===== config.mk =====
export PLATFORM = ihp-sg13g2
export DESIGN_NAME = operand_fetch_flat
export DESIGN_NICKNAME = d
export VERILOG_FILES = /design/src/rtl/nes_pkg.sv /design/src/rtl/operand_fetch_if.sv /design/src/rtl/opfetch_agu.sv /design/src/rtl/operand_fetch.sv /design/src/flat_wrapper.sv
export SDC_FILE = /design/constraint.sdc
export NUM_CORES = 1
export LEC_CHECK = 0
export ABC_AREA = 1
export BUFFER_PORTS_ARGS = -buffer_cell sg13g2_buf_2
export CAP_MARGIN = 10
export CORE_ASPECT_RATIO = 0.6
export CORE_MARGIN = 17
export CORE_UTILIZATION = 55
export CTS_BUF_LIST = sg13g2_buf_16
export DETAILED_ROUTE_END_ITERATION = 6
export PLACE_DENSITY = 0.84
export SYNTH_ARGS = -nofsm -noshare
export SYNTH_HDL_FRONTEND = slang
export SYNTH_SLANG_ARGS = --single-unit

===== constraint.sdc =====
create_clock -name clk -period 3 [get_ports clk]
set_input_delay 0.6 -clock clk [delete_from_list [all_inputs] [get_ports clk]]
set_output_delay 0.6 -clock clk [all_outputs]
set_load 0.02 [all_outputs]

===== src/rtl/nes_pkg.sv =====
// +--------------------------------------------------------------------+
// | nes_pkg: shared types and constants for the 6502 operand fetcher    |
// | Rev 1.0                                                             |
// +--------------------------------------------------------------------+
`default_nettype none

package nes_pkg;

  localparam int ADDR_W = 16;
  localparam logic [7:0] ZP_PAGE = 8'h00;

  typedef enum logic [3:0] {
    AM_IMM  = 4'd0,
    AM_ZP   = 4'd1,
    AM_ZPX  = 4'd2,
    AM_ZPY  = 4'd3,
    AM_ABS  = 4'd4,
    AM_ABSX = 4'd5,
    AM_ABSY = 4'd6,
    AM_INDX = 4'd7,
    AM_INDY = 4'd8,
    AM_IMP  = 4'd9
  } addr_mode_t;

  typedef enum logic [2:0] {
    ST_IDLE    = 3'd0,
    ST_PTR_LO  = 3'd1,
    ST_PTR_HI  = 3'd2,
    ST_PENALTY = 3'd3,
    ST_READ    = 3'd4,
    ST_DONE    = 3'd5
  } opfetch_state_t;

endpackage

`default_nettype wire


===== src/rtl/operand_fetch_if.sv =====
// +--------------------------------------------------------------------+
// | operand_fetch_if: request, memory-read and result signals          |
// | Rev 1.0                                                             |
// +--------------------------------------------------------------------+
`default_nettype none

interface operand_fetch_if #(
  parameter int ADDR_W = 16,
  parameter int DATA_W = 8
);
  logic              start;
  logic [3:0]        mode;
  logic [DATA_W-1:0] op_lo;
  logic [DATA_W-1:0] op_hi;
  logic [DATA_W-1:0] index_x;
  logic [DATA_W-1:0] index_y;
  logic              mem_req;
  logic [ADDR_W-1:0] mem_addr;
  logic              mem_ack;
  logic [DATA_W-1:0] mem_rdata;
  logic              busy;
  logic              done;
  logic [DATA_W-1:0] operand;
  logic [ADDR_W-1:0] eff_addr;
  logic              page_cross;

  // CPU core and memory side together
  modport master (
    output start, mode, op_lo, op_hi, index_x, index_y, mem_ack, mem_rdata,
    input  mem_req, mem_addr, busy, done, operand, eff_addr, page_cross
  );

  modport slave (
    input  start, mode, op_lo, op_hi, index_x, index_y, mem_ack, mem_rdata,
    output mem_req, mem_addr, busy, done, operand, eff_addr, page_cross
  );
endinterface

`default_nettype wire


===== src/rtl/opfetch_agu.sv =====
// +--------------------------------------------------------------------+
// | opfetch_agu: index add with zero-page or 16-bit wrap, page carry   |
// | Rev 1.0                                                             |
// +--------------------------------------------------------------------+
`default_nettype none

module opfetch_agu
  import nes_pkg::*;
#(
  parameter int DATA_W = 8
) (
  input  wire logic [DATA_W-1:0]   i_base_lo,
  input  wire logic [DATA_W-1:0]   i_base_hi,
  input  wire logic [DATA_W-1:0]   i_index,
  input  wire logic                i_zp,
  output logic      [2*DATA_W-1:0] o_addr,
  output logic                     o_carry
);

  logic [DATA_W:0]   w_lo_sum;
  logic [DATA_W-1:0] w_hi_sum;

  assign w_lo_sum = {1'b0, i_base_lo} + {1'b0, i_index};
  assign w_hi_sum = i_base_hi + {{(DATA_W-1){1'b0}}, w_lo_sum[DATA_W]};

  // Zero-page modes discard the carry and stay in page 0
  assign o_addr  = i_zp ? {ZP_PAGE, w_lo_sum[DATA_W-1:0]}
                        : {w_hi_sum, w_lo_sum[DATA_W-1:0]};
  assign o_carry = w_lo_sum[DATA_W];

endmodule

`default_nettype wire


===== src/rtl/operand_fetch.sv =====
// +--------------------------------------------------------------------+
// | operand_fetch: 6502 addressing-mode resolver (FSM + registers).     |
// | OPFETCH_PAGE_PENALTY_EN adds one cycle on page-crossing reads.      |
// | Rev 1.0                                                             |
// +--------------------------------------------------------------------+
`default_nettype none

module operand_fetch #(
  parameter int ADDR_W = 16,
  parameter int DATA_W = 8
) (
  input wire logic          clk,
  input wire logic          reset,
  operand_fetch_if.slave    bus
);
  import nes_pkg::*;

  opfetch_state_t    r_state;
  logic              r_busy;
  logic [3:0]        r_mode;
  logic [DATA_W-1:0] r_op_lo;
  logic [DATA_W-1:0] r_op_hi;
  logic [DATA_W-1:0] r_x;
  logic [DATA_W-1:0] r_y;
  logic [DATA_W-1:0] r_ptr;
  logic [DATA_W-1:0] r_ptr_lo;
  logic [DATA_W-1:0] r_operand;
  logic [ADDR_W-1:0] r_eff_addr;
  logic              r_page_cross;

  logic [DATA_W-1:0] w_base_lo;
  logic [DATA_W-1:0] w_base_hi;
  logic [DATA_W-1:0] w_index;
  logic              w_zp;
  logic [ADDR_W-1:0] w_agu_addr;
  logic              w_agu_carry;
  logic [DATA_W-1:0] w_ptr_next;
  opfetch_state_t    w_read_next;

  // The low pointer byte is in r_ptr_lo; the high one arrives on mem_rdata
  always_comb begin
    w_base_lo = r_op_lo;
    w_base_hi = r_op_hi;
    w_index   = '0;
    w_zp      = 1'b0;
    if (r_state == ST_PTR_HI) begin
      w_base_lo = r_ptr_lo;
      w_base_hi = bus.mem_rdata;
      w_index   = (r_mode == AM_INDY) ? r_y : '0;
    end else begin
      case (r_mode)
        AM_ZP:   w_zp = 1'b1;
        AM_ZPX:  begin w_zp = 1'b1; w_index = r_x; end
        AM_ZPY:  begin w_zp = 1'b1; w_index = r_y; end
        AM_ABSX: w_index = r_x;
        AM_ABSY: w_index = r_y;
        AM_INDX: begin w_zp = 1'b1; w_index = r_x; end
        AM_INDY: w_zp = 1'b1;
        default: ;
      endcase
    end
  end

  opfetch_agu #(
    .DATA_W (DATA_W)
  ) u_agu (
    .i_base_lo (w_base_lo),
    .i_base_hi (w_base_hi),
    .i_index   (w_index),
    .i_zp      (w_zp),
    .o_addr    (w_agu_addr),
    .o_carry   (w_agu_carry)
  );

  assign w_ptr_next = r_ptr + DATA_W'(1);

`ifdef OPFETCH_PAGE_PENALTY_EN
  assign w_read_next = w_agu_carry ? ST_PENALTY : ST_READ;
`else
  assign w_read_next = ST_READ;
`endif

  always_ff @(posedge clk) begin
    if (reset) begin
      r_state      <= ST_IDLE;
      r_busy       <= 1'b0;
      r_mode       <= '0;
      r_op_lo      <= '0;
      r_op_hi      <= '0;
      r_x          <= '0;
      r_y          <= '0;
      r_ptr        <= '0;
      r_ptr_lo     <= '0;
      r_operand    <= '0;
      r_eff_addr   <= '0;
      r_page_cross <= 1'b0;
    end else begin
      case (r_state)
        ST_IDLE: begin
          if (!r_busy) begin
            if (bus.start) begin
              r_busy       <= 1'b1;
              r_mode       <= bus.mode;
              r_op_lo      <= bus.op_lo;
              r_op_hi      <= bus.op_hi;
              r_x          <= bus.index_x;
              r_y          <= bus.index_y;
              r_operand    <= '0;
              r_eff_addr   <= '0;
              r_page_cross <= 1'b0;
            end
          end else begin
            // Decode cycle: latched operands are stable here
            case (r_mode)
              AM_IMM: begin
                r_operand <= r_op_lo;
                r_state   <= ST_DONE;
              end
              AM_ZP, AM_ZPX, AM_ZPY, AM_ABS: begin
                r_eff_addr <= w_agu_addr;
                r_state    <= ST_READ;
              end
              AM_ABSX, AM_ABSY: begin
                r_eff_addr   <= w_agu_addr;
                r_page_cross <= w_agu_carry;
                r_state      <= w_read_next;
              end
              AM_INDX, AM_INDY: begin
                r_ptr   <= w_agu_addr[DATA_W-1:0];
                r_state <= ST_PTR_LO;
              end
              default: r_state <= ST_DONE;
            endcase
          end
        end
        ST_PTR_LO: begin
          if (bus.mem_ack) begin
            r_ptr_lo <= bus.mem_rdata;
            r_state  <= ST_PTR_HI;
          end
        end
        ST_PTR_HI: begin
          if (bus.mem_ack) begin
            r_eff_addr   <= w_agu_addr;
            r_page_cross <= (r_mode == AM_INDY) && w_agu_carry;
            r_state      <= w_read_next;
          end
        end
        ST_PENALTY: r_state <= ST_READ;
        ST_READ: begin
          if (bus.mem_ack) begin
            r_operand <= bus.mem_rdata;
            r_state   <= ST_DONE;
          end
        end
        ST_DONE: begin
          r_busy  <= 1'b0;
          r_state <= ST_IDLE;
        end
        default: r_state <= ST_IDLE;
      endcase
    end
  end

  always_comb begin
    bus.mem_addr = '0;
    case (r_state)
      ST_PTR_LO: bus.mem_addr = {ZP_PAGE, r_ptr};
      ST_PTR_HI: bus.mem_addr = {ZP_PAGE, w_ptr_next};
      ST_READ:   bus.mem_addr = r_eff_addr;
      default:   bus.mem_addr = '0;
    endcase
  end

  assign bus.mem_req    = (r_state == ST_PTR_LO) || (r_state == ST_PTR_HI) ||
                          (r_state == ST_READ);
  assign bus.busy       = r_busy;
  assign bus.done       = (r_state == ST_DONE);
  assign bus.operand    = r_operand;
  assign bus.eff_addr   = r_eff_addr;
  assign bus.page_cross = r_page_cross;

endmodule

`default_nettype wire


===== src/flat_wrapper.sv =====
// flat-port wrapper written by rule: the top's interface ports become plain ports
module operand_fetch_flat import nes_pkg::*;
#(
  parameter int ADDR_W = 16,
  parameter int DATA_W = 8
)
  (clk, reset, bus_start, bus_mode, bus_op_lo, bus_op_hi, bus_index_x, bus_index_y, bus_mem_ack, bus_mem_rdata, bus_mem_req, bus_mem_addr, bus_busy, bus_done, bus_operand, bus_eff_addr, bus_page_cross);
  operand_fetch_if #(.ADDR_W(ADDR_W), .DATA_W(DATA_W)) bus_i ();
  input wire logic clk;
  input wire logic reset;
  input wire logic [$bits(bus_i.start)-1:0] bus_start;
  input wire logic [$bits(bus_i.mode)-1:0] bus_mode;
  input wire logic [$bits(bus_i.op_lo)-1:0] bus_op_lo;
  input wire logic [$bits(bus_i.op_hi)-1:0] bus_op_hi;
  input wire logic [$bits(bus_i.index_x)-1:0] bus_index_x;
  input wire logic [$bits(bus_i.index_y)-1:0] bus_index_y;
  input wire logic [$bits(bus_i.mem_ack)-1:0] bus_mem_ack;
  input wire logic [$bits(bus_i.mem_rdata)-1:0] bus_mem_rdata;
  output wire logic [$bits(bus_i.mem_req)-1:0] bus_mem_req;
  output wire logic [$bits(bus_i.mem_addr)-1:0] bus_mem_addr;
  output wire logic [$bits(bus_i.busy)-1:0] bus_busy;
  output wire logic [$bits(bus_i.done)-1:0] bus_done;
  output wire logic [$bits(bus_i.operand)-1:0] bus_operand;
  output wire logic [$bits(bus_i.eff_addr)-1:0] bus_eff_addr;
  output wire logic [$bits(bus_i.page_cross)-1:0] bus_page_cross;
  assign bus_i.start = bus_start;
  assign bus_i.mode = bus_mode;
  assign bus_i.op_lo = bus_op_lo;
  assign bus_i.op_hi = bus_op_hi;
  assign bus_i.index_x = bus_index_x;
  assign bus_i.index_y = bus_index_y;
  assign bus_i.mem_ack = bus_mem_ack;
  assign bus_i.mem_rdata = bus_mem_rdata;
  assign bus_mem_req = bus_i.mem_req;
  assign bus_mem_addr = bus_i.mem_addr;
  assign bus_busy = bus_i.busy;
  assign bus_done = bus_i.done;
  assign bus_operand = bus_i.operand;
  assign bus_eff_addr = bus_i.eff_addr;
  assign bus_page_cross = bus_i.page_cross;
  operand_fetch #(.ADDR_W(ADDR_W), .DATA_W(DATA_W)) u_core (.clk(clk), .reset(reset), .bus(bus_i));
endmodule

==> results.json, run 1 <==
{
  "numCtsBuffers": 17,
  "drtAntennaViolNets": 0,
  "final_hold_viol_count": 0,
  "setup-tns-final_ns": 0,
  "globalRouteOverflowTotal": 0,
  "avgRoutedWirePerCell_microns": 22.4,
  "placedCellCount": 806,
  "failed_checks": "fanout limit",
  "layout-drive-gt1-share_pct": 16.1,
  "setup.worst_path.end_class": "flip-flop",
  "cp_data_required_time_ns": 3.09,
  "status": "finished with violations",
  "post_cts_hold_buffer_count": 0,
  "place.detailed.hpwl_microns": 14700,
  "die_area_sq_um": 25300,
  "vias_per_cell": 5.49,
  "post-layout-total-power_w": 0.00413,
  "power.share.combinational_pct": 24.6,
  "final.fill_count": 667,
  "timing.hold.ws_ns": 0.286,
  "p_int_w": 0.00296,
  "clkTransAtPathRegs_ns": 0.03,
  "ys_top_cells_by_area": "sg13g2_dfrbpq_1 47%, sg13g2_o21ai_1 11%, sg13g2_a21oi_1 9.0%",
  "switching_share_pct": 28.4,
  "drt_first_pass_iters": 4,
  "final_cell_count_no_fill": 838,
  "postCtsSetupRepairBufs": 0,
  "cp-start-kind": "flip-flop",
  "setup_repair_after_global_routing_missed_its_margin": "no",
  "grt_pass1_wl_microns": 29300,
  "yosys_register_bits": 81,
  "tightestPinTransition_ns": 0.596,
  "static_power_due_to_leakage_nw": 302,
  "most_common_cell_after_layout_fill_and_taps_aside": "sg13g2_inv_1",
  "core-area_sq_um": 14500,
  "numPortBuffers": 91,
  "grt_pass1_vias": 4678,
  "pin_count_of_the_biggest_net_entering_global_routing": 17,
  "clock-root-buffer": "sg13g2_buf_16",
  "synthDominantAreaCellType": "sg13g2_dfrbpq_1",
  "antennaDiodeCount": 0,
  "fin_nets": 873,
  "timing.max_slew.rel_slack_pct": 76.2,
  "start_util_pct": 58.5,
  "synth_cell_types": 28,
  "final_cell_mix": "120 x sg13g2_inv_1, 107 x sg13g2_o21ai_1, 92 x sg13g2_buf_2, 85 x sg13g2_nand2_1, 84 x sg13g2_a21oi_1",
  "clock_tree.buffer_depth": 2,
  "syn-mean-instance-area_sq_um": 13.6,
  "period_minus_slack_ns": 2.80,
  "synth_top_area_share_pct": 46.8,
  "post_synth_instance_area_sq_um": 8480,
  "power_switching_w": 0.00117,
  "critical_path_arrival_ns": 2.89,
  "globalRouteTotalUtil_pct": 9.94,
  "cts.repair.resized": 0,
  "hold_path_depth": 2,
  "power.density_cell_area_nw_per_um2": 383,
  "finalMaxSlewViolations": 0,
  "die-height_microns": 130,
  "routed_via_count": 4604,
  "skew_ns": 0.00474,
  "synth_ff_type": "sg13g2_dfrbpq_1",
  "taps": 0,
  "crit_type": "reg2reg",
  "clock-sinks": 81,
  "h_tree_lvl_count": 4,
  "die-width_microns": 194,
  "power_share_of_the_clock_group_pct": 29.3,
  "antenna_found_initial": 0,
  "hold_path_class": "reg2reg",
  "regArea_sq_um": 3970,
  "seq_power_share_pct": 46.1,
  "maxClockFrequency_ghz": 0.357,
  "drc": 0,
  "area_occupied_by_multi_input_gates_sq_um": 3650,
  "top_level_ports": 92,
  "synth_sequential_area_ratio_pct": 46.8,
  "core.rowCount": 24,
  "drt_wl_total_microns": 18800,
  "setup_violators_final": 0,
  "gp_routability_congestion": 0.542,
  "syn_inst": 623,
  "insertion_delay_ns": 0.21,
  "layout-area-overhead-vs-synth_pct": 27.1,
  "critical_path.max_fanout": 8,
  "power.ir.vdd_worst_mv": 9.46,
  "dr.first_iter.drc_count": 353,
  "reg2regPathDepth": 24,
  "synthesis.yosys.warnings": 1,
  "share_of_the_cycle_needed_by_the_critical_path_after_routing_pct": 93.3,
  "cts_tree": "done",
  "max_fanout_violation_count": 1,
  "cap_violations": 0
}
-- final cells by class --
cell class / instances / area share, %
sequential: 81 / 36.8
multi-input combinational: 404 / 33.8
timing repair buffer: 135 / 10.6
inverter: 105 / 5.31
clock buffer: 17 / 7.16
tie: 81 / 5.46
clock inverter: 15 / 0.758
-- synthesized netlist by cell type (2+ instances only) --
cell,instances
sg13g2_nand2_1,85
sg13g2_o21ai_1,107
sg13g2_xnor2_1,8
sg13g2_nand2b_1,17
sg13g2_nor3_1,2
sg13g2_buf_1,26
sg13g2_xor2_1,6
sg13g2_buf_4,4
sg13g2_nor2_2,4
sg13g2_inv_1,105
sg13g2_nor2_1,20
sg13g2_nand4_1,2
sg13g2_nand2_2,19
sg13g2_nand3_1,20
sg13g2_and2_1,2
sg13g2_a21oi_1,84
sg13g2_a22oi_1,12
sg13g2_dfrbpq_1,81
sg13g2_nor2b_1,10
-- power by group through the flow --
stage               sequential [W]  combinational, W  clock [W]
floorplan                  0.00190          0.000679          0
global placement           0.00191          0.000946          0
detailed placement         0.00191          0.000980          0
CTS                        0.00191           0.00100    0.00122
global route               0.00192           0.00112    0.00127
finish                     0.00190           0.00101    0.00121
-- worst max-delay path, cell delays in order, from the launching register on --
cell and delay (ns):
sg13g2_dfrbpq_1 0.23, sg13g2_nor2b_2 0.16, sg13g2_nand2_2 0.10, sg13g2_buf_1 0.16, sg13g2_buf_1 0.14, sg13g2_inv_1 0.06
sg13g2_buf_1 0.18, sg13g2_o21ai_1 0.16, sg13g2_xnor2_1 0.18, sg13g2_nand2_2 0.09, sg13g2_nand2_2 0.05, sg13g2_nand2_2 0.05
sg13g2_nand2_2 0.05, sg13g2_nand2_2 0.05, sg13g2_nand2_2 0.05, sg13g2_nand2_2 0.06, sg13g2_nand2_2 0.05, sg13g2_nand2_2 0.05
sg13g2_nand2_2 0.05, sg13g2_nand4_1 0.22, sg13g2_nor3_2 0.18, sg13g2_nand3_1 0.15, sg13g2_nand2_1 0.06, sg13g2_nand3_1 0.09
sg13g2_a21oi_2 0.07
-- routing by layer --
layer	routed length, microns	global-route usage (%)	vias to the layer above
Metal1	-	-	2414
Metal2	9360	23.0	2021
Metal3	8400	16.7	164
Metal4	1010	0.583	5
Metal5	31	0	-
-- through the flow --
step / area, sq um / setup WS, ns / utilization (%)
floorplan: 9060 / 0.868 / -
global placement: 9920 / 0.610 / 68.4
detailed placement: 9920 / 0.328 / 68.4
CTS: 10800 / 0.288 / 74.3
global route: 10800 / 0.0338 / 74.3
finish: 10800 / 0.200 / 74.3
-- sequential cells by signal, summed over array words and instances, names as in the netlist --
| signal | cells |
|---|---|
| u_core.bus.busy | 1 |
| u_core.r_ptr_lo | 8 |
| u_core.r_op_lo | 8 |
| u_core.bus.operand | 8 |
| u_core.r_ptr | 8 |
| u_core.r_x | 8 |
| u_core.r_mode | 4 |
| u_core.r_state | 3 |
| u_core.r_y | 8 |
| u_core.bus.eff_addr | 16 |
| u_core.bus.page_cross | 1 |
| u_core.r_op_hi | 8 |
-- cell families after synthesis --
kind of cell              share of synthesized area (%)
AOI/OAI and AO/OA                                  22.5
and+or+nand+nor                                    18.1
buffers and inverters                              10.1
DFF                                                46.8
xor gates and xnor gates                           2.40
other                                            0.0856
-- path summary, 6_finish.rpt --
path / startpoint / end / slack [ns]
worst max register to register: u_core.r_state[1]$_SDFFE_PP0P_ / u_core.bus.eff_addr[15]$_SDFFE_PP0P_ / 0.20
worst max-delay path: u_core.r_state[1]$_SDFFE_PP0P_ / u_core.bus.eff_addr[15]$_SDFFE_PP0P_ / 0.20
worst min register to register: u_core.r_ptr_lo[6]$_SDFFE_PP0P_ / u_core.r_ptr_lo[6]$_SDFFE_PP0P_ / 0.29
worst min-delay path: u_core.r_ptr_lo[6]$_SDFFE_PP0P_ / u_core.r_ptr_lo[6]$_SDFFE_PP0P_ / 0.29
No activity file was read; power rests on OpenSTA's default activity.
==> run 2: changes to the inputs <==
- RECOVER_POWER: unset -> 50
==> results.json, run 2 (same netlist as run 1, synthesis figures left out) <==
{
  "avgRoutedWirePerCell_microns": 22.4,
  "routed_via_count": 4580,
  "taps": 0,
  "share_of_the_cycle_needed_by_the_critical_path_after_routing_pct": 93.6,
  "wl_metal4_microns": 902,
  "power.density_cell_area_nw_per_um2": 384,
  "grt_pass1_vias": 4678,
  "pin_count_of_the_biggest_net_entering_global_routing": 17,
  "place.detailed.hpwl_microns": 14700,
  "globalRouteTotalUtil_pct": 9.94,
  "vias_per_cell": 5.47,
  "cp_data_required_time_ns": 3.09,
  "numPortBuffers": 91,
  "failed_checks": "fanout limit",
  "final_cell_count_no_fill": 838,
  "core.rowCount": 24,
  "dr.first_iter.drc_count": 355,
  "placement.cell_area_sq_um": 9920,
  "static_power_due_to_leakage_nw": 303,
  "most_common_cell_after_layout_fill_and_taps_aside": "sg13g2_inv_1",
  "placedCellCount": 806,
  "setup.worst_path.end_class": "flip-flop",
  "wl_metal2_microns": 9460,
  "fin_nets": 873,
  "timing.hold.worst.start": "u_core.r_ptr_lo[6]$_SDFFE_PP0P_",
  "period_minus_slack_ns": 2.81,
  "crit_type": "reg2reg",
  "critical_path.max_fanout": 8,
  "r2r_start": "u_core.r_state[1]$_SDFFE_PP0P_",
  "cts_tree": "done",
  "setup_repair_after_global_routing_missed_its_margin": "no",
  "grt_pass1_wl_microns": 29300,
  "max_fanout_violation_count": 1,
  "worst_setup_path_startpoint": "u_core.r_state[1]$_SDFFE_PP0P_",
  "start_util_pct": 58.5,
  "status": "finished with violations",
  "clkTransAtPathRegs_ns": 0.03,
  "cp-start-kind": "flip-flop",
  "final_hold_viol_count": 0,
  "timing.max_slew.rel_slack_pct": 76.9,
  "finalMaxSlewViolations": 0,
  "setup-tns-final_ns": 0,
  "drtAntennaViolNets": 0,
  "largest_register_ff_count": 16,
  "final_cell_mix": "120 x sg13g2_inv_1, 107 x sg13g2_o21ai_1, 85 x sg13g2_nand2_1, 84 x sg13g2_a21oi_1",
  "layout-drive-gt1-share_pct": 12.8,
  "layout-area-overhead-vs-synth_pct": 26.5,
  "h_tree_lvl_count": 4,
  "antenna_found_initial": 0,
  "antennaDiodeCount": 0,
  "power.ir.vdd_worst_mv": 9.49,
  "drt_wl_total_microns": 18800,
  "insertion_delay_ns": 0.21,
  "die_area_sq_um": 25300,
  "fin_area_sq_um": 10700,
  "die-width_microns": 194,
  "drt_first_pass_iters": 5,
  "post_cts_hold_buffer_count": 0,
  "tightestPinTransition_ns": 0.578,
  "die-height_microns": 130,
  "final.fill_count": 676,
  "critical_path_arrival_ns": 2.90,
  "cap_violations": 0,
  "routed-wl-metal3_microns": 8410,
  "clock-root-buffer": "sg13g2_buf_16",
  "hold_path_class": "reg2reg",
  "postCtsSetupRepairBufs": 0,
  "skew_ns": 0.00468,
  "cts.repair.resized": 0,
  "gp_routability_congestion": 0.542,
  "clock_tree.buffer_depth": 2,
  "clock-sinks": 81,
  "setup_violators_final": 0,
  "globalRouteOverflowTotal": 0,
  "maxClockFrequency_ghz": 0.356,
  "post-layout-total-power_w": 0.00412,
  "drc": 0,
  "top_level_ports": 92,
  "core-area_sq_um": 14500,
  "numCtsBuffers": 17
}
[run 2: final cells by class]
| type | instances | area [sq um] | area share [%] |
|---|---|---|---|
| repair buffers | 135 | 1100 | 10.2 |
| clock inverters | 15 | 81.6 | 0.762 |
| flip-flops and latches | 81 | 3970 | 37.0 |
| tie cells | 81 | 588 | 5.48 |
| clock buffers | 17 | 771 | 7.19 |
| inverters | 105 | 572 | 5.33 |
| multi-input cells | 404 | 3650 | 34.0 |
[run 2: worst paths after layout]
path,endpoint,slack (ns),cells after the start
worst max-delay path,u_core.bus.eff_addr[15]$_SDFFE_PP0P_,0.19,24
worst min-delay path,u_core.r_ptr_lo[6]$_SDFFE_PP0P_,0.29,2
worst max register to register,u_core.bus.eff_addr[15]$_SDFFE_PP0P_,0.19,24
worst min register to register,u_core.r_ptr_lo[6]$_SDFFE_PP0P_,0.29,2
[run 2: stage by stage]
step / utilization [%] / setup slack (ns) / hold slack, ns
4_1_cts: 74.3 / 0.288 / 0.289
3_3_place_gp: 68.4 / 0.610 / 0.281
6_report: 73.9 / 0.191 / 0.286
5_1_grt: 73.9 / 0.0338 / 0.306
3_5_place_dp: 68.4 / 0.328 / 0.281
2_1_floorplan: - / 0.868 / 0.268
[run 2: per-layer routing]
layer / GRT usage [%] / part of all wire, %
Metal4: 0.583 / 4.8
Metal3: 16.7 / 45
Metal5: 0 / 0.027
Metal2: 23.0 / 50
[run 2: where the power goes]
group / internal (W) / switching (W) / total [W]
clock: 0.000832 / 0.000380 / 0.00121
sequential: 0.00179 / 0.000109 / 0.00190
combinational: 0.000320 / 0.000685 / 0.00101
[run 2: worst max-delay path, cell delays in order (launching register included)]
cell and delay, ns:
sg13g2_dfrbpq_1 0.22, sg13g2_nor2b_2 0.16, sg13g2_nand2_2 0.11, sg13g2_buf_1 0.16, sg13g2_buf_1 0.14, sg13g2_inv_1 0.06, sg13g2_buf_1 0.18, sg13g2_o21ai_1 0.17
sg13g2_xnor2_1 0.19, sg13g2_nand2_2 0.09, sg13g2_nand2_2 0.05, sg13g2_nand2_2 0.05, sg13g2_nand2_2 0.05, sg13g2_nand2_2 0.05, sg13g2_nand2_2 0.05, sg13g2_nand2_2 0.06
sg13g2_nand2_2 0.05, sg13g2_nand2_2 0.05, sg13g2_nand2_2 0.05, sg13g2_nand4_1 0.23, sg13g2_nor3_2 0.18, sg13g2_nand3_1 0.15, sg13g2_nand2_1 0.06, sg13g2_nand3_1 0.09
sg13g2_a21oi_2 0.07
==> run 3: changes to the inputs <==
- CORE_UTILIZATION: 55 -> 51
- CTS_BUF_LIST: sg13g2_buf_16 -> unset
- PLACE_DENSITY: 0.84 -> 0.82
- clock period: 3 -> 2.5 ns (I/O delays scaled with it)
==> results.json, run 3 (same netlist as run 1, synthesis figures left out) <==
{
  "h_tree_lvl_count": 4,
  "share_of_the_cycle_needed_by_the_critical_path_after_routing_pct": 98.1,
  "grt_pass1_vias": 4636,
  "cap_violations": 0,
  "timing.max_slew.rel_slack_pct": 77.7,
  "die-height_microns": 134,
  "hold_path_depth": 2,
  "layout-area-overhead-vs-synth_pct": 29.5,
  "place.detailed.hpwl_microns": 15100,
  "cp_data_required_time_ns": 2.67,
  "start_util_pct": 54.0,
  "drt_wl_total_microns": 19300,
  "seq_power_share_pct": 46.0,
  "power.density_cell_area_nw_per_um2": 453,
  "crit_type": "reg2reg",
  "largest_register_ff_count": 16,
  "globalRouteTotalUtil_pct": 9.66,
  "critical_path_arrival_ns": 2.62,
  "setup_violators_final": 0,
  "p_int_w": 0.00356,
  "top_level_ports": 92,
  "final_cell_mix": "120 x sg13g2_inv_1, 107 x sg13g2_o21ai_1, 94 x sg13g2_buf_2, 84 x sg13g2_a21oi_1, 81 x sg13g2_tiehi",
  "layout-drive-gt1-share_pct": 17.7,
  "timing.hold.ws_ns": 0.293,
  "core.rowCount": 25,
  "clkTransAtPathRegs_ns": 0.03,
  "switching_share_pct": 28.5,
  "skew_ns": 0.00488,
  "most_common_cell_after_layout_fill_and_taps_aside": "sg13g2_inv_1",
  "gp_routability_congestion": 0.516,
  "drtAntennaViolNets": 0,
  "cp-start-kind": "flip-flop",
  "power_switching_w": 0.00142,
  "numPortBuffers": 91,
  "clock-sinks": 81,
  "antenna_found_initial": 0,
  "failed_checks": "fanout limit",
  "post-layout-total-power_w": 0.00498,
  "critical_path.max_fanout": 8,
  "numCtsBuffers": 17,
  "power.ir.vdd_worst_mv": 17.5,
  "pin_count_of_the_biggest_net_entering_global_routing": 17,
  "die_area_sq_um": 26800,
  "fin_nets": 895,
  "smallest_setup_slack_after_layout_ns": 0.0466,
  "final_hold_viol_count": 0,
  "core-area_sq_um": 15700,
  "routed_via_count": 4683,
  "die-width_microns": 200,
  "final_cell_count_no_fill": 860,
  "maxClockFrequency_ghz": 0.408,
  "status": "finished with violations",
  "dr.first_iter.drc_count": 251,
  "static_power_due_to_leakage_nw": 361,
  "antennaDiodeCount": 0,
  "placedCellCount": 810,
  "power.share.combinational_pct": 25.5,
  "clock_tree.buffer_depth": 2,
  "final.fill_count": 781,
  "period_minus_slack_ns": 2.45,
  "avgRoutedWirePerCell_microns": 22.4,
  "hold_path_class": "reg2reg",
  "tightestPinTransition_ns": 0.558,
  "taps": 0,
  "setup.worst_path.end_class": "flip-flop",
  "drt_first_pass_iters": 4,
  "insertion_delay_ns": 0.30,
  "drc": 0,
  "max_fanout_violation_count": 1,
  "pre_cts_ws_ns": -0.0269,
  "globalRouteOverflowTotal": 0,
  "reg2regPathDepth": 26,
  "clock-root-buffer": "sg13g2_buf_8",
  "cts_tree": "done",
  "power_share_of_the_clock_group_pct": 28.5,
  "grt_pass1_wl_microns": 29500,
  "finalMaxSlewViolations": 0,
  "vias_per_cell": 5.45
}
[run 3: cell count changes in the layout (fill, tap and decap cells not counted)]
cell,delta
sg13g2_dfrbpq_2,+4
sg13g2_buf_16,-1
sg13g2_nor2_2,+3
sg13g2_dfrbpq_1,-4
sg13g2_buf_2,+30
sg13g2_nand2_2,+5
sg13g2_buf_8,+2
sg13g2_buf_1,-11
sg13g2_nor2_1,-3
sg13g2_buf_4,+2
sg13g2_nand2_1,-5
[run 3: metrics by stage]
step	TNS, ns	area [sq um]	util [%]
after floorplan	0	9060	-
after detailed placement	-0.0269	9950	63.4
after CTS	0	10800	68.7
after global placement	0	9950	63.4
final	0	11000	70.0
after global routing	-0.367	11000	70.0
[run 3: power groups by stage]
stage	clock, W	sequential (W)	combinational, W
finish	0.00142	0.00229	0.00127
global route	0.00150	0.00231	0.00141
CTS	0.00144	0.00228	0.00121
detailed placement	0	0.00230	0.00120
global placement	0	0.00229	0.00114
floorplan	0	0.00229	0.000815
[run 3: worst paths after layout]
kind	from	to	slack, ns
setup / recovery	u_core.r_mode[3]$_SDFFE_PP0P_	u_core.bus.eff_addr[14]$_SDFFE_PP0P_	0.05
hold / removal	u_core.r_ptr_lo[4]$_SDFFE_PP0P_	u_core.r_ptr_lo[4]$_SDFFE_PP0P_	0.29
setup reg to reg	u_core.r_mode[3]$_SDFFE_PP0P_	u_core.bus.eff_addr[14]$_SDFFE_PP0P_	0.05
hold reg to reg	u_core.r_ptr_lo[4]$_SDFFE_PP0P_	u_core.r_ptr_lo[4]$_SDFFE_PP0P_	0.29
[run 3: area by class of cell]
| class | instances | area [sq um] | area share (%) |
|---|---|---|---|
| clock buffer | 17 | 749 | 6.82 |
| clock inverter | 15 | 81.6 | 0.744 |
| tie | 81 | 588 | 5.35 |
| inverter | 105 | 572 | 5.20 |
| multi-input combinational | 404 | 3670 | 33.5 |
| sequential | 81 | 3980 | 36.2 |
| timing repair buffer | 157 | 1340 | 12.2 |
[run 3: critical path: stages, from the launching register on]
cell and delay [ns]:
sg13g2_dfrbpq_1 0.24, sg13g2_inv_1 0.07, sg13g2_nand3_1 0.09, sg13g2_nand2_2 0.13, sg13g2_and2_1 0.10, sg13g2_o21ai_1 0.12
sg13g2_nand2_1 0.13, sg13g2_xnor2_1 0.14, sg13g2_nand2_2 0.08, sg13g2_nand2_2 0.05, sg13g2_nand2_2 0.05, sg13g2_nand2_2 0.05
sg13g2_nand2_2 0.05, sg13g2_nand2_2 0.05, sg13g2_nand2_2 0.05, sg13g2_nand2_2 0.05, sg13g2_nand2_2 0.05, sg13g2_nand2_2 0.05
sg13g2_nand2_2 0.05, sg13g2_nand2_2 0.05, sg13g2_nand4_1 0.16, sg13g2_nor3_2 0.14, sg13g2_buf_2 0.12, sg13g2_nand2_2 0.05
sg13g2_nand2_1 0.05, sg13g2_nand3_1 0.08, sg13g2_a21oi_1 0.08
[run 3: repair_timing]
action,in CTS,in global routing
endpoints found under the setup margin,2,5
cloned,0,0
hold buffers,0,0
pin swaps,0,8
setup buffers,1,17
gates resized for setup,0,14
[run 3: metal layers]
metal / GRT usage, % / wire length (microns) / share of wire, %
Metal2: 23.5 / 9690 / 50
Metal3: 15.8 / 8560 / 44
Metal4: 0.201 / 1020 / 5.3
Metal5: 0 / 17 / 0.088
